**src/rtl/usb_uart_rx_buffer_pkg.sv**
```systemverilog
// Shared defaults and types for the USB CDC serial bridge byte buffers.
// The TX-side buffer uses the same defaults.
package usb_uart_rx_buffer_pkg;

    localparam int DEF_ADDR_WIDTH  = 6;
    localparam int DEF_ALMOST_FULL = 48;
    localparam int DEF_DROP_WIDTH  = 16;

    typedef logic [7:0] byte_t;

endpackage

```
**src/rtl/usb_uart_rx_buffer_mem.sv**
```systemverilog
// Simple dual-port byte RAM: one synchronous write port and one combinational read port.
// No reset on the array, so the storage can map onto block RAM.
module usb_uart_rx_mem
    import usb_uart_rx_buffer_pkg::*;
#(
    parameter int DEPTH      = 64,
    parameter int ADDR_WIDTH = $clog2(DEPTH)
) (
    input  logic                  clk,
    input  logic                  wr_en,
    input  logic [ADDR_WIDTH-1:0] wr_addr,
    input  logic [7:0]            wr_data,
    input  logic [ADDR_WIDTH-1:0] rd_addr,
    output logic [7:0]            rd_data
);

    byte_t mem [DEPTH];

    always_ff @(posedge clk) begin
        if (wr_en) begin
            mem[wr_addr] <= wr_data;
        end
    end

    assign rd_data = mem[rd_addr];

endmodule

```
**src/rtl/usb_uart_rx_buffer.sv**
```systemverilog
// Receive byte buffer for the USB CDC bridge: RAM FIFO plus output register,
// valid/ready consumer side, and overrun accounting for the non-backpressured USB core.
module usb_uart_rx_buffer
    import usb_uart_rx_buffer_pkg::*;
#(
    parameter int ADDR_WIDTH  = DEF_ADDR_WIDTH,
    parameter int ALMOST_FULL = DEF_ALMOST_FULL,
    parameter int DROP_WIDTH  = DEF_DROP_WIDTH
) (
    input  logic                  clk,
    input  logic                  reset,
    input  logic [7:0]            rx_data,
    input  logic                  rx_strobe,
    output logic [7:0]            out_data,
    output logic                  out_valid,
    input  logic                  out_ready,
    output logic [ADDR_WIDTH:0]   level,
    output logic                  almost_full,
    output logic                  overflow,
    output logic [DROP_WIDTH-1:0] drop_count,
    input  logic                  clear_overflow
);

    localparam int DEPTH = 1 << ADDR_WIDTH;
    localparam logic [ADDR_WIDTH:0] FULL_LEVEL = (ADDR_WIDTH + 1)'(DEPTH);
    localparam logic [ADDR_WIDTH:0] AF_LEVEL   = (ADDR_WIDTH + 1)'(ALMOST_FULL);

    logic [ADDR_WIDTH-1:0] wr_ptr;
    logic [ADDR_WIDTH-1:0] rd_ptr;
    logic [7:0]            ram_rd_data;
    logic                  ram_rd;
    logic                  ram_wr;
    logic                  drop;

    function automatic logic [DROP_WIDTH-1:0] sat_inc(input logic [DROP_WIDTH-1:0] value);
        return (&value) ? value : value + DROP_WIDTH'(1);
    endfunction

    // The output register refills whenever it is empty or being consumed this cycle.
    assign ram_rd = (!out_valid || out_ready) && (level != '0);
    // A full RAM still accepts a byte if a slot is freed at the same edge.
    assign ram_wr = rx_strobe && ((level < FULL_LEVEL) || ram_rd);
    assign drop   = rx_strobe && !ram_wr;

    assign almost_full = (level >= AF_LEVEL);

    usb_uart_rx_mem #(
        .DEPTH      (DEPTH),
        .ADDR_WIDTH (ADDR_WIDTH)
    ) u_mem (
        .clk     (clk),
        .wr_en   (ram_wr),
        .wr_addr (wr_ptr),
        .wr_data (rx_data),
        .rd_addr (rd_ptr),
        .rd_data (ram_rd_data)
    );

    always_ff @(posedge clk or negedge reset) begin
        if (!reset) begin
            wr_ptr <= '0;
            rd_ptr <= '0;
            level  <= '0;
        end else begin
            if (ram_wr) begin
                wr_ptr <= wr_ptr + ADDR_WIDTH'(1);
            end
            if (ram_rd) begin
                rd_ptr <= rd_ptr + ADDR_WIDTH'(1);
            end
            case ({ram_wr, ram_rd})
                2'b10:   level <= level + (ADDR_WIDTH + 1)'(1);
                2'b01:   level <= level - (ADDR_WIDTH + 1)'(1);
                default: level <= level;
            endcase
        end
    end

    always_ff @(posedge clk or negedge reset) begin
        if (!reset) begin
            out_data  <= '0;
            out_valid <= 1'b0;
        end else if (ram_rd) begin
            out_data  <= ram_rd_data;
            out_valid <= 1'b1;
        end else if (out_valid && out_ready) begin
            out_valid <= 1'b0;
        end
    end

    // A drop in the same cycle as a clear restarts the count at one.
    always_ff @(posedge clk or negedge reset) begin
        if (!reset) begin
            overflow   <= 1'b0;
            drop_count <= '0;
        end else if (drop) begin
            overflow   <= 1'b1;
            drop_count <= clear_overflow ? DROP_WIDTH'(1) : sat_inc(drop_count);
        end else if (clear_overflow) begin
            overflow   <= 1'b0;
            drop_count <= '0;
        end
    end

endmodule

```
**config.mk**
```make
export PLATFORM = ihp-sg13g2
export DESIGN_NAME = usb_uart_rx_buffer
export DESIGN_NICKNAME = d
export VERILOG_FILES = /design/src/rtl/usb_uart_rx_buffer_pkg.sv /design/src/rtl/usb_uart_rx_buffer_mem.sv /design/src/rtl/usb_uart_rx_buffer.sv
export SDC_FILE = /design/constraint.sdc
export NUM_CORES = 1
export LEC_CHECK = 0
export ABC_AREA = 1
export BUFFER_PORTS_ARGS = -buffer_cell sg13g2_buf_4
export CAP_MARGIN = 20
export CORE_MARGIN = 24
export CORE_UTILIZATION = 45
export CTS_BUF_LIST = sg13g2_buf_4 sg13g2_buf_8 sg13g2_buf_16
export CTS_CLUSTER_SIZE = 8
export DETAILED_ROUTE_END_ITERATION = 10
export HOLD_SLACK_MARGIN = 0.15
export PLACE_DENSITY = 0.59
export SYNTH_ARGS = -nofsm -noshare
export SYNTH_HDL_FRONTEND = slang
export SYNTH_SLANG_ARGS = --single-unit
```
**constraint.sdc**
```tcl
create_clock -name clk -period 3.7 [get_ports clk]
set_clock_uncertainty 0.05 [all_clocks]
set_input_delay 0.74 -clock clk [delete_from_list [all_inputs] [get_ports clk]]
set_output_delay 0.74 -clock clk [all_outputs]
set_load 0.05 [all_outputs]
```
# Yosys cells after proc, flatten, opt, wreduce, memory -nomap -nowiden

Memories as Yosys holds them, arrays and structs flattened. A register that Yosys moved wholly into a read port is not among the register bits.
Index checks and enable logic that the tools add are counted.

Register bits after elaboration: 37
Bits of input ports: 13
Logic and storage cells: 43
Memories kept: 1
RAM bits: 512

Reduce and logical (&&, ||, !) cells: 15
Eq/ne operators: 3
Magnitude comparators: 2
Add/subtract/negate cells: 5
Multiplexer cells: 11

Memories:

| memory    | words | width | read ports | clocked after memory_dff | wr ports | RTL line                     | source |
|---|---|---|---|---|---|---|---|
| u_mem.mem | 64    | 8     | 1          | 1                        | 1        | usb_uart_rx_buffer_mem.sv:17 | `byte_t mem [DEPTH];` |

Operators with widths:

| cell                                                               | count |
|---|---|
| 2-to-1 mux 16 bit                                                  | 4 |
| adder 16 x 1 -> 16 bit (second input constant)                     | 1 |
| AND reduction 16 bit                                               | 1 |
| case mux 7 bit (2 select lines)                                    | 1 |
| adder 6 x 1 -> 6 bit (second input constant)                       | 2 |
| adder 7 x 1 -> 7 bit (second input constant)                       | 1 |
| greater-or-equal comparator 7 x 6 -> 1 bit (second input constant) | 1 |
| < comparator 7 bit (second input constant)                         | 1 |
| nonzero test 7 bit                                                 | 1 |
| subtractor 7 x 1 -> 7 bit (second input constant)                  | 1 |
| 2-to-1 mux 1 bit                                                   | 6 |
| nonzero test 2 bit                                                 | 3 |
| logical AND 1 bit                                                  | 4 |
| zero test 1 bit                                                    | 3 |
| == test 2 x 1 -> 1 bit (second input constant)                     | 1 |
| == test 2 bit (second input constant)                              | 1 |
| logical OR 1 bit                                                   | 2 |
| != test 2 bit (second input constant)                              | 1 |
| AND reduction 2 bit                                                | 1 |

# Longest topological paths before layout

Gate-level depths: netlist (run 1).

Depth in word-level cells: 9
Mapped depth: 17
Gate-level depth less buffers: 14

# By module

From an unflattened synthesis (run 1), not the netlist that was laid out.

Cell total of the unflattened synthesis: 3347
Area, all modules: 53455.7 µm²

By module, submodules not included:

| module             | seq. area each (µm²) | times used | cells an instance | area an instance (µm²) |
|---|---|---|---|---|
| usb_uart_rx_mem    | 25082.3              | 1          | 3095              | 49418.8 |
| usb_uart_rx_buffer | 2204.5               | 1          | 252               | 4036.9 |

# Worst setup path before layout (run 1)

Ideal clock, no wire load.

Kind: input to register
Start: in out_ready
End: mem u_mem.mem[23][5] in the netlist's numbering
Data arrival time: 1637 ps
Path buffers: 4
Library setup time: 126 ps
Setup slack: 1887 ps
Data required time: 3524 ps
Stages on the path: 13
Path through: nor2b_1 -> nand2_1 -> nand2_1 -> buf_2 -> nor2_1 -> inv_1 -> nor3_1 -> buf_4 -> nand2_1 -> buf_4 -> buf_8 -> nand2_1 -> o21ai_1

Longest elaborated chain between the ends: 6

Ends and longest elaborated chain:

| what                                   | RTL line                     | source |
|---|---|---|
| start, declared                        | usb_uart_rx_buffer.sv:16     | `input logic out_ready,` |
| logical OR 1 bit                       | usb_uart_rx_buffer.sv:40     | `assign ram_rd = (!out_valid \|\| out_ready) && (level != '0);` |
| logical AND 1 bit                      | usb_uart_rx_buffer.sv:40     |  |
| logical OR 1 bit                       | usb_uart_rx_buffer.sv:42     | `assign ram_wr = rx_strobe && ((level < FULL_LEVEL) \|\| ram_rd);` |
| logical AND 1 bit                      | usb_uart_rx_buffer.sv:42     |  |
| 2-to-1 mux 1 bit                       | usb_uart_rx_buffer_mem.sv:20 | `if (wr_en) begin` |
| 2-to-1 mux 1 bit (not written as such) | usb_uart_rx_buffer_mem.sv:21 | `mem[wr_addr] <= wr_data;` |
| end, declared                          | usb_uart_rx_buffer_mem.sv:17 |  |

Every way passes these cells.

==> summary.txt, run 1 <==
Outcome: complete, but fails checks
Failing checks: fanout limit
ANT nets after route: 0
Critical path type: flop to flop
Synth top cells by count: nand2_1, dfrbpq_1, o21ai_1
RR Endpoint: out_data[0]
Leakage power: 3440 nW
Post-route DRC: 0
YS warnings: 1
CTS HTree Levels: 4
Metal3 wire length: 49400 µm
Post-DP HPWL: 80000 µm
Fin crit period: 2860 ps
CP max-delay cell: inv_1
Hold buffers post-CTS: 0
ANT cells: 0
Synth-to-Final Area Change: 16.3%
Maxcap violations: 0
Total GRT Usage: 9.54%
Netlist Area Pre-Place: 49200 µm²
Initial antenna violation count: 0
Slew HR: 57.9%
Required time worst endpoint: 3870 ps
Vias: 22199
Startpoint types: flop
DRT Pass-1 Iters: 5
Total power: 22.9 mW
Critical-path cell list: buf_1 -> inv_1 -> buf_1 -> buf_1 -> buf_1 -> nand2b_1 -> nand3_1 -> a21oi_1 -> a21oi_1 -> nand2b_1 -> nand3_1 -> nand3_1 -> nand3_1 -> and2_1
#FFs+latches synth: 557
Slew @ Worst Pin: 1060 ps
Worst Reg-to-Reg Cells: 14
Crit path DAT: 3030 ps
Critical R2R Launch: rd_ptr[0]
Syn Inst Count: 3041
Post-DR vias/cell: 5.93
Largest net degree at the start of global routing: 17
Fill count: 6044
Number of buffers and inverters on the critical path: 5
Tap cell count: 0
Root buf cell: buf_16
Crit path launch: rd_ptr[0]
Row cnt: 86
Clock Path Buffers: 3
Setup Buffers After CTS: 0
CP max stage delay: 450 ps
Most frequent cell after synthesis: nand2_1
Port bufs: 46
Worst hold path class: flop to flop
Placer congestion estimate: 0.503
Achievable Freq: 0.350 GHz
DR top layer: Metal5
Delay-heaviest family, CP: buffers and inverters
Metal2 WL: 52700 µm
Ports: 47
CTS Buf Count: 87
Count of cell types in the netlist: 30
VDD IR max: 0.0153 V
Hold Fails Final Rpt: 0
RSZ-0062 raised after global routing: no
Iter 0 DRT Violations: 1201
Die Y-Extent: 379 µm
Worst-Skew Late Latency: 340 ps
Die Span X: 379 µm
Grt total ovfl: 0
Primary FF master, synth: dfrbpq_1
Crit end category: flop
Core ar.: 108000 µm²
Multi-input logic area: 18100 µm²
Pins over their fanout limit: 1
Top cells by area, synth: dfrbpq_1, nand2_1, o21ai_1, nand3_1, nand2b_1
Clk pin slew, worst setup/hold paths: 30 ps
Worst Path Max Fanout: 8
Synthesized area per cell: 16.2 µm²
Share of layout cells above drive strength 1: 5.15%
Nets: 3749
Setup TNS: 0 ps
Starting Density: 45.8%
Sequential area share after synthesis: 55.4%
First-pass GRT wire length: 159000 µm
Post-synth top area cell: dfrbpq_1
Setup-failing EPs final: 0
Vias in the first global route: 22384
Max-slew violations: 0
Metal4 WL: 3550 µm
Pwr dens: 401 nW/µm²
Hold path start: u_mem.mem[28][3]
Storage cell area: 27300 µm²
Reg-to-reg setup timing slack: 840 ps
Clock Sinks: 557
CTS tree: done
Worst Setup EP: out_data[0]
Die area: 143000 µm²
Routed WL: 106000 µm
Avg WL per Cell: 28.2 µm
Period Utilization, post-route: 77.3%
Post-synth top area share: 55.4%
Resized cells post-CTS: 0
Critical Path Stages: 14
logic make-up (layout without fill, tap and decap cells):
kind of cell / Yosys count / after routing / share of synthesized area (%)
buffers and inverters: 376 / 569 / 7.70
muxes: 1 / 1 / 0.0369
DFF: 557 / 557 / 55.4
other: 1 / 512 / 0.0147
xor gates and xnor gates: 15 / 15 / 0.442
AOI/OAI and AO/OA: 725 / 725 / 13.7
and+or+nand+nor: 1366 / 1366 / 22.7
power by group:
group | total (mW) | internal, mW | switching, mW
logic | 5.44 | 1.91 | 3.53
clock network | 5.71 | 3.82 | 1.88
registers | 11.8 | 11.0 | 0.769
worst reg2reg max path: stages, from the launching register on:
cell	delay, ps
dfrbpq_1	270
buf_1	270
inv_1	450
buf_1	270
buf_1	210
buf_1	230
nand2b_1	100
nand3_1	60
a21oi_1	90
a21oi_1	130
nand2b_1	110
nand3_1	90
nand3_1	90
nand3_1	190
and2_1	120
how the worst min path moves through the flow:
stage                                   to  slack (ps)  cells after the start
after floorplan            u_mem.mem[0][5]         210                      2
after global placement     u_mem.mem[4][0]         220                      2
after detailed placement  u_mem.mem[56][2]         230                      2
after CTS                 u_mem.mem[56][2]         240                      2
after global routing      u_mem.mem[20][0]         250                      2
final                     u_mem.mem[28][3]         230                      2
layout by cell type, fill, tap and decap left out, types with 97 or more instances in the layout:
cell / count
nand2b_1: 242
nand2_1: 697
buf_1: 361
o21ai_1: 546
nand3_1: 316
tiehi: 512
dfrbpq_1: 557
buf_16: 97
a21oi_1: 113
final cells by class:
type	count	area share (%)
sequential	557	47.7
multi-input combinational	2107	31.7
timing repair buffer	412	5.84
clock buffer	98	7.73
tie	512	6.49
inverter	59	0.590
sequential cells by signal (all words and copies together), names as in the netlist:
name / flops
u_mem.mem: 512
drop_count: 16
out_data: 8
level: 7
rd_ptr: 6
wr_ptr: 6
out_valid: 1
overflow: 1
through the flow:
stage | hold WS (ps) | setup slack (ps) | utilization, % | instance area, µm² | std cells
floorplan | 215 | 1890 | - | 52900 | 3552
global placement | 224 | 728 | 49.1 | 52800 | 3647
detailed placement | 229 | 666 | 49.1 | 52800 | 3647
CTS | 237 | 816 | 53.2 | 57200 | 3745
global route | 246 | 611 | 53.2 | 57200 | 3745
finish | 234 | 841 | 53.2 | 57200 | 3745
metal layers:
| layer | vias to the layer above | GRT usage, % |
|---|---|---|
| Metal5 | - | 0 |
| Metal4 | 9 | 0.423 |
| Metal3 | 483 | 16.3 |
| Metal2 | 10262 | 22.0 |
| Metal1 | 11445 | - |
No activity file was read; power rests on OpenSTA's default activity.
==> run 2: changes to the inputs <==
- PLACE_DENSITY: 0.59 -> 0.61
- clock period: 3.7 -> 2.3 ns (I/O delays scaled with it)
==> summary.txt, run 2 (synthesis results as in run 1) <==
Hold_ws: 234 ps (-0.0500 ps)
Row cnt: 86 (unchanged)
Post-route cell area: 58100 µm² (+1.6%)
RR Endpoint: out_data[7]
Placed cells: 3730 (+2.3%)
Area after DPL: 53700 µm² (+1.6%)
Post-DP HPWL: 81200 µm (+1.4%)
Post-DR vias/cell: 5.88 (-0.78%)
Die Y-Extent: 379 µm (unchanged)
Critical path type: flop to flop
Routed WL: 107000 µm (+1.2%)
Multi-input logic area: 18100 µm² (unchanged)
Vias: 22526 (+1.5%)
Number of flip-flops in the largest register: 512 (unchanged)
DR top layer: Metal4
Placer congestion estimate: 0.485 (-3.6%)
VDD IR max: 0.0128 V (-17%)
Nets: 3834 (+2.3%)
ANT cells: 0 (unchanged)
Starting Density: 45.8% (unchanged)
Outcome: complete, but fails checks
DRT Pass-1 Iters: 5 (unchanged)
Worst Setup EP: out_data[7]
ANT nets after route: 0 (unchanged)
RSZ-0062 raised after global routing: no
Critical Path Stages: 11 (-3)
Max-slew violations: 0 (unchanged)
Hold Fails Final Rpt: 0 (unchanged)
Worst setup margin: 338 ps (-504 ps)
Worst Path Max Fanout: 8 (unchanged)
Worst Reg-to-Reg Cells: 11 (-3)
Die Span X: 379 µm (unchanged)
Metal2 WL: 54800 µm (+3.9%)
Root buf cell: buf_16
CP max stage delay: 300 ps (-150 ps)
Ports: 47 (unchanged)
Critical-path cell list: buf_1 -> buf_1 -> buf_1 -> nand2b_1 -> nand3_1 -> nand3_1 -> a21oi_1 -> nor3_1 -> nor3_1 -> nand2b_1 -> a21oi_1
Total GRT Usage: 9.64% (+0.10 points)
Storage cell area: 27300 µm² (about the same)
Initial antenna violation count: 1 (+1)
Iter 0 DRT Violations: 1339 (+11%)
Fill count: 6073 (+0.48%)
Critical R2R Launch: rd_ptr[0]
CTS HTree Levels: 4 (unchanged)
CP max-delay cell: dfrbpq_2
Crit path DAT: 2150 ps (-880 ps)
Clock Path Buffers: 3 (unchanged)
Achievable Freq: 0.510 GHz (+46%)
CTS tree: done
Post-route DRC: 0 (unchanged)
Avg WL per Cell: 27.9 µm (-1.1%)
Maxcap violations: 0 (unchanged)
Vias in the first global route: 22824 (+2.0%)
Clock Sinks: 557 (unchanged)
Reg-to-reg setup timing slack: 340 ps (-500 ps)
Grt total ovfl: 0 (unchanged)
Setup-failing EPs final: 0 (unchanged)
Port bufs: 46 (unchanged)
Synth-to-Final Area Change: 18.1%
Most common cell after layout, fill and taps aside: nand2_1
Metal3 wire length: 49000 µm (-0.83%)
Required time worst endpoint: 2490 ps (-1380 ps)
Fin cells: 3830 (+2.3%)
Delay-heaviest family, CP: buffers and inverters
Total power: 37.2 mW (+62%)
Share of the core filled with cells: 54.1% (+0.83 points)
Pins over their fanout limit: 1 (unchanged)
First-pass GRT wire length: 161000 µm (+1.3%)
Metal4 WL: 3220 µm (-9.4%)
Number of buffers and inverters on the critical path: 3 (-2)
Leakage power: 3390 nW (-1.6%)
Biggest registers after layout: u_mem.mem x512, drop_count x16, out_data x8
Core ar.: 108000 µm² (unchanged)
Clk pin slew, worst setup/hold paths: 20 ps (about the same)
Worst path most repeated cell: buf_1
Die area: 143000 µm² (unchanged)
Crit end category: flop
Startpoint types: flop
Most frequent cells in the layout: nand2_1, dfrbpq_1, o21ai_1
Slew @ Worst Pin: 719 ps (-336 ps)
Failing checks: fanout limit
WHS Path Cells: 2 (unchanged)
Crit path launch: rd_ptr[0]
Period Utilization, post-route: 85.3% (+8.1 points)
Slew HR: 71.3% (+13 points)
Tap cell count: 0 (unchanged)
Fin crit period: 1960 ps (-896 ps)
Pre-CTS setup slack: 234 ps (-432 ps)
Share of layout cells above drive strength 1: 6.79% (+1.6 points)
Pwr dens: 641 nW/µm² (+60%)
Worst-Skew Late Latency: 370 ps (+30 ps)
CTS Buf Count: 87 (unchanged)
Largest net degree at the start of global routing: 17 (unchanged)
Most flop-heavy register: u_mem.mem
Setup TNS: 0 ps (unchanged)
Worst hold path class: flop to flop
[run 2: power breakdown]
group | switching [mW] | total, mW | internal, mW
Sequential | 1.25 | 19.0 | 17.8
Combinational | 5.76 | 9.06 | 3.30
Clock | 3.02 | 9.18 | 6.15
Total | 10.0 | 37.2 | 27.2
[run 2: worst min-delay path by stage]
stage,start,endpoint,slack [ps]
6_report,u_mem.mem[17][2],u_mem.mem[17][2],230
5_1_grt,out_ready,out_valid,160
4_1_cts,out_ready,out_valid,230
3_5_place_dp,u_mem.mem[1][3],u_mem.mem[1][3],230
3_3_place_gp,u_mem.mem[24][3],u_mem.mem[24][3],220
2_1_floorplan,u_mem.mem[0][5],u_mem.mem[0][5],210
[run 2: area by class of cell]
class                      instances  share of cell area [%]
clock buffer                      98                    7.61
inverter                          59                   0.580
multi-input combinational       2107                    31.2
sequential                       557                    46.9
tie                              512                    6.39
timing repair buffer             497                    7.28
[run 2: tightest hold or removal path, stage by stage (launching register included)]
cell      delay, ps
dfrbpq_1        170
nand2_1          40
o21ai_1          40
[run 2: per-layer routing]
layer | track usage [%] | up-vias
Metal4 | 0.214 | 0
Metal1 | - | 11610
Metal3 | 16.1 | 467
Metal2 | 23.0 | 10449
Metal5 | 0 | -
[run 2: what timing repair did]
action                     CTS  global route
hold buffers                 0             2
setup buffers                0             0
setup endpoints to repair    0             3
hold endpoints to repair     0             5
gates resized for setup      0             3
==> run 3: changes to the inputs <==
- ABC_AREA: 1 -> not set
- GPL_TIMING_DRIVEN: not set -> 0
- TNS_END_PERCENT: not set -> 30
==> summary.txt, run 3 <==
Biggest registers after layout: u_mem.mem x512, drop_count x16, out_data x8
Achievable Freq: 0.429 GHz (-16%)
Tap cell count: 0 (unchanged)
Setup TNS: -31.6 ps (-31.6 ps)
Logic gate share of total power: 28.8% (+4.5 points)
Syn Inst Count: 1901 (-37%)
Iter 0 DRT Violations: 1222 (-8.7%)
Setup Buffers After CTS: 0 (unchanged)
Vias in the first global route: 18320 (-20%)
Metal4 WL: 6300 µm (+96%)
Worst setup margin: -31.6 ps (-369 ps)
CTS tree: done
Starting Density: 45.8% (about the same)
ANT nets after route: 0 (unchanged)
Fin crit period: 2330 ps (+369 ps)
Slew HR: 79.7% (+8.3 points)
ANT cells: 0 (unchanged)
CP max-delay cell: a221oi_1
Sequential power share: 48.2% (-2.8 points)
Post-DR vias/cell: 6.61 (+12%)
Netlist Area Pre-Place: 48100 µm² (-2.4%)
Row cnt: 85 (-1.2%)
Most frequent cell after synthesis: dfrbpq_1
Die Y-Extent: 375 µm (-1.0%)
Reg-to-reg setup timing slack: -30 ps (-370 ps)
Fill count: 5239 (-14%)
Largest net degree at the start of global routing: 17 (unchanged)
Number of flip-flops in the largest register: 512 (unchanged)
Synth-to-Final Area Change: 20.6%
Metal2 WL: 61500 µm (+12%)
Worst Hold End: overflow
Worst hold path class: flop to flop
Failing checks: fanout limit, setup timing
Most flop-heavy register: u_mem.mem
Core ar.: 105000 µm² (-2.5%)
Metal3 wire length: 59600 µm (+22%)
Worst Reg-to-Reg Cells: 11 (unchanged)
Share of layout cells above drive strength 1: 12.0% (+5.3 points)
WHS Path Cells: 2 (unchanged)
Setup-failing EPs final: 1 (+1)
Clk pin slew, worst setup/hold paths: 30 ps (about the same)
Initial antenna violation count: 0 (-1)
Most common cell after layout, fill and taps aside: dfrbpq_1
Period Utilization, post-route: 101% (+16 points)
Most frequent cells in the layout: dfrbpq_1, mux2_1, tiehi
Pwr dens: 697 nW/µm² (+8.8%)
RSZ-0062 raised after global routing: yes
First-pass GRT wire length: 174000 µm (+7.7%)
CP max stage delay: 280 ps (-20 ps)
Hold path start: overflow
Sequential area share after synthesis: 56.8% (+1.3 points)
Critical path type: flop to flop
VDD IR max: 0.0112 V (-12%)
Routed WL: 128000 µm (+20%)
CTS Buf Count: 87 (unchanged)
Port bufs: 36 (-22%)
Startpoint types: flop
Delay-heaviest family, CP: buffers and inverters
Grt total ovfl: 0 (unchanged)
Ports: 47 (unchanged)
Max-slew violations: 0 (unchanged)
Critical R2R Launch: rd_ptr[2]
Pint: 30.3 mW (+11%)
Clock Path Buffers: 3 (unchanged)
Post-synth top area cell: dfrbpq_1
DRT Pass-1 Iters: 5 (unchanged)
Worst-Skew Late Latency: 350 ps (-20 ps)
Post-route DRC: 0 (unchanged)
Count of cell types in the netlist: 36 (+20%)
Post-DP HPWL: 97300 µm (+20%)
Clock Sinks: 557 (unchanged)
Primary FF master, synth: dfrbpq_1
Synth top cells by count: dfrbpq_1, mux2_1, mux4_1
Worst Path Max Fanout: 8 (unchanged)
Slew @ Worst Pin: 510 ps (-209 ps)
RR Endpoint: out_data[5]
Critical-path cell list: buf_4 -> buf_4 -> buf_4 -> buf_4 -> buf_4 -> buf_4 -> buf_4 -> buf_4 -> mux4_1 -> a221oi_1 -> a221oi_1
Clock group share of total power: 23.0% (-1.6 points)
Hold Fails Final Rpt: 0 (unchanged)
Hold_ws: 248 ps (+14.4 ps)
Crit end category: flop
Pins over their fanout limit: 1 (unchanged)
Worst path most repeated cell: buf_4
Synthesized area per cell: 25.3 µm² (+56%)
Avg WL per Cell: 48.1 µm (+72%)
Required time worst endpoint: 2460 ps (-30 ps)
YS warnings: 1 (unchanged)
Switching share of power: 25.0% (-1.9 points)
Nets: 2668 (-30%)
Top cells by area, synth: dfrbpq_1, mux2_1, mux4_1, buf_2, buf_4
Vias: 17597 (-22%)
Total power: 40.4 mW (+8.6%)
Die Span X: 375 µm (-1.0%)
Post-synth top area share: 56.8% (+1.3 points)
Maxcap violations: 0 (unchanged)
CTS HTree Levels: 4 (unchanged)
#FFs+latches synth: 557 (unchanged)
DR top layer: Metal5
Crit path DAT: 2490 ps (+340 ps)
Leakage power: 3360 nW (-0.78%)
Placer congestion estimate: 0.493 (+1.6%)
Total GRT Usage: 11.6% (+2.0 points)
Outcome: complete, but fails checks
P_sw: 10.1 mW (+0.71%)
Die area: 140000 µm² (-2.1%)
Root buf cell: buf_16
Number of buffers and inverters on the critical path: 8 (+5)
==> run 3: timing repair <==
item	in CTS	in global routing
endpoints found under the hold margin	0	0
gates resized for setup	71	18
endpoints found under the setup margin	14	7
hold buffers	0	0
pin swaps	1	1
==> run 3: worst register-to-register path: cells and delay by family (launching register included) <==
family | cells | stage delay, ps
buffers and inverters | 8 | 1350
flip-flops | 1 | 170
AO/OA/AOI/OAI | 2 | 370
multiplexers | 1 | 260
==> run 3: how the worst max path moves through the flow <==
stage	cells after the start	startpoint	to
final	11	rd_ptr[2]	out_data[5]
after global routing	11	rd_ptr[0]	out_data[5]
after CTS	10	rd_ptr[0]	out_data[5]
after detailed placement	11	rd_ptr[0]	out_data[5]
after global placement	6	rd_ptr[3]	out_data[5]
after floorplan	11	out_ready	u_mem.mem[31][0]
==> run 3: final cells by class <==
class / count / area, µm² / share of cell area, %
clock buffers: 98 / 4420 / 7.63
inverters: 21 / 116 / 0.200
plain buffers: 226 / 2380 / 4.10
flip-flops and latches: 557 / 27300 / 47.1
repair buffers: 154 / 1720 / 2.97
tie cells: 512 / 3720 / 6.41
multi-input cells: 1096 / 18300 / 31.6
==> run 3: power by group through the flow <==
stage / logic, mW / clock network (mW) / registers, mW
3_3_place_gp: 10.5 / 0 / 19.5
2_1_floorplan: 7.24 / 0 / 19.3
5_1_grt: 12.1 / 9.63 / 19.7
3_5_place_dp: 11.2 / 0 / 19.6
4_1_cts: 11.4 / 9.27 / 19.5
6_report: 11.6 / 9.28 / 19.5
==> run 3: metal layers <==
layer   GRT usage [%]  up-vias
Metal1              -     8395
Metal4           1.10       29
Metal2           26.3     8573
Metal5          0.249        -
Metal3           19.6      600
==> run 3: through the flow <==
step                      cells  setup slack, ps  util [%]  cell area (µm²)
after detailed placement   2566            -1380      50.7            53100
after global routing       2664            -31.8      55.3            58000
final                      2664            -31.6      55.3            58000
after floorplan            2412              671         -            51800
after CTS                  2664             2.02      55.2            57900
after global placement     2448              226      49.9            52300
==> run 3: kinds of logic after synthesis <==
family / Yosys count / share of synthesized area [%]
AOI/OAI and AO/OA: 120 / 2.50
xor gates and xnor gates: 23 / 0.695
buffers and inverters: 247 / 5.06
DFF: 557 / 56.8
muxes: 650 / 29.4
other: 1 / 0.0151
and+or+nand+nor: 303 / 5.52
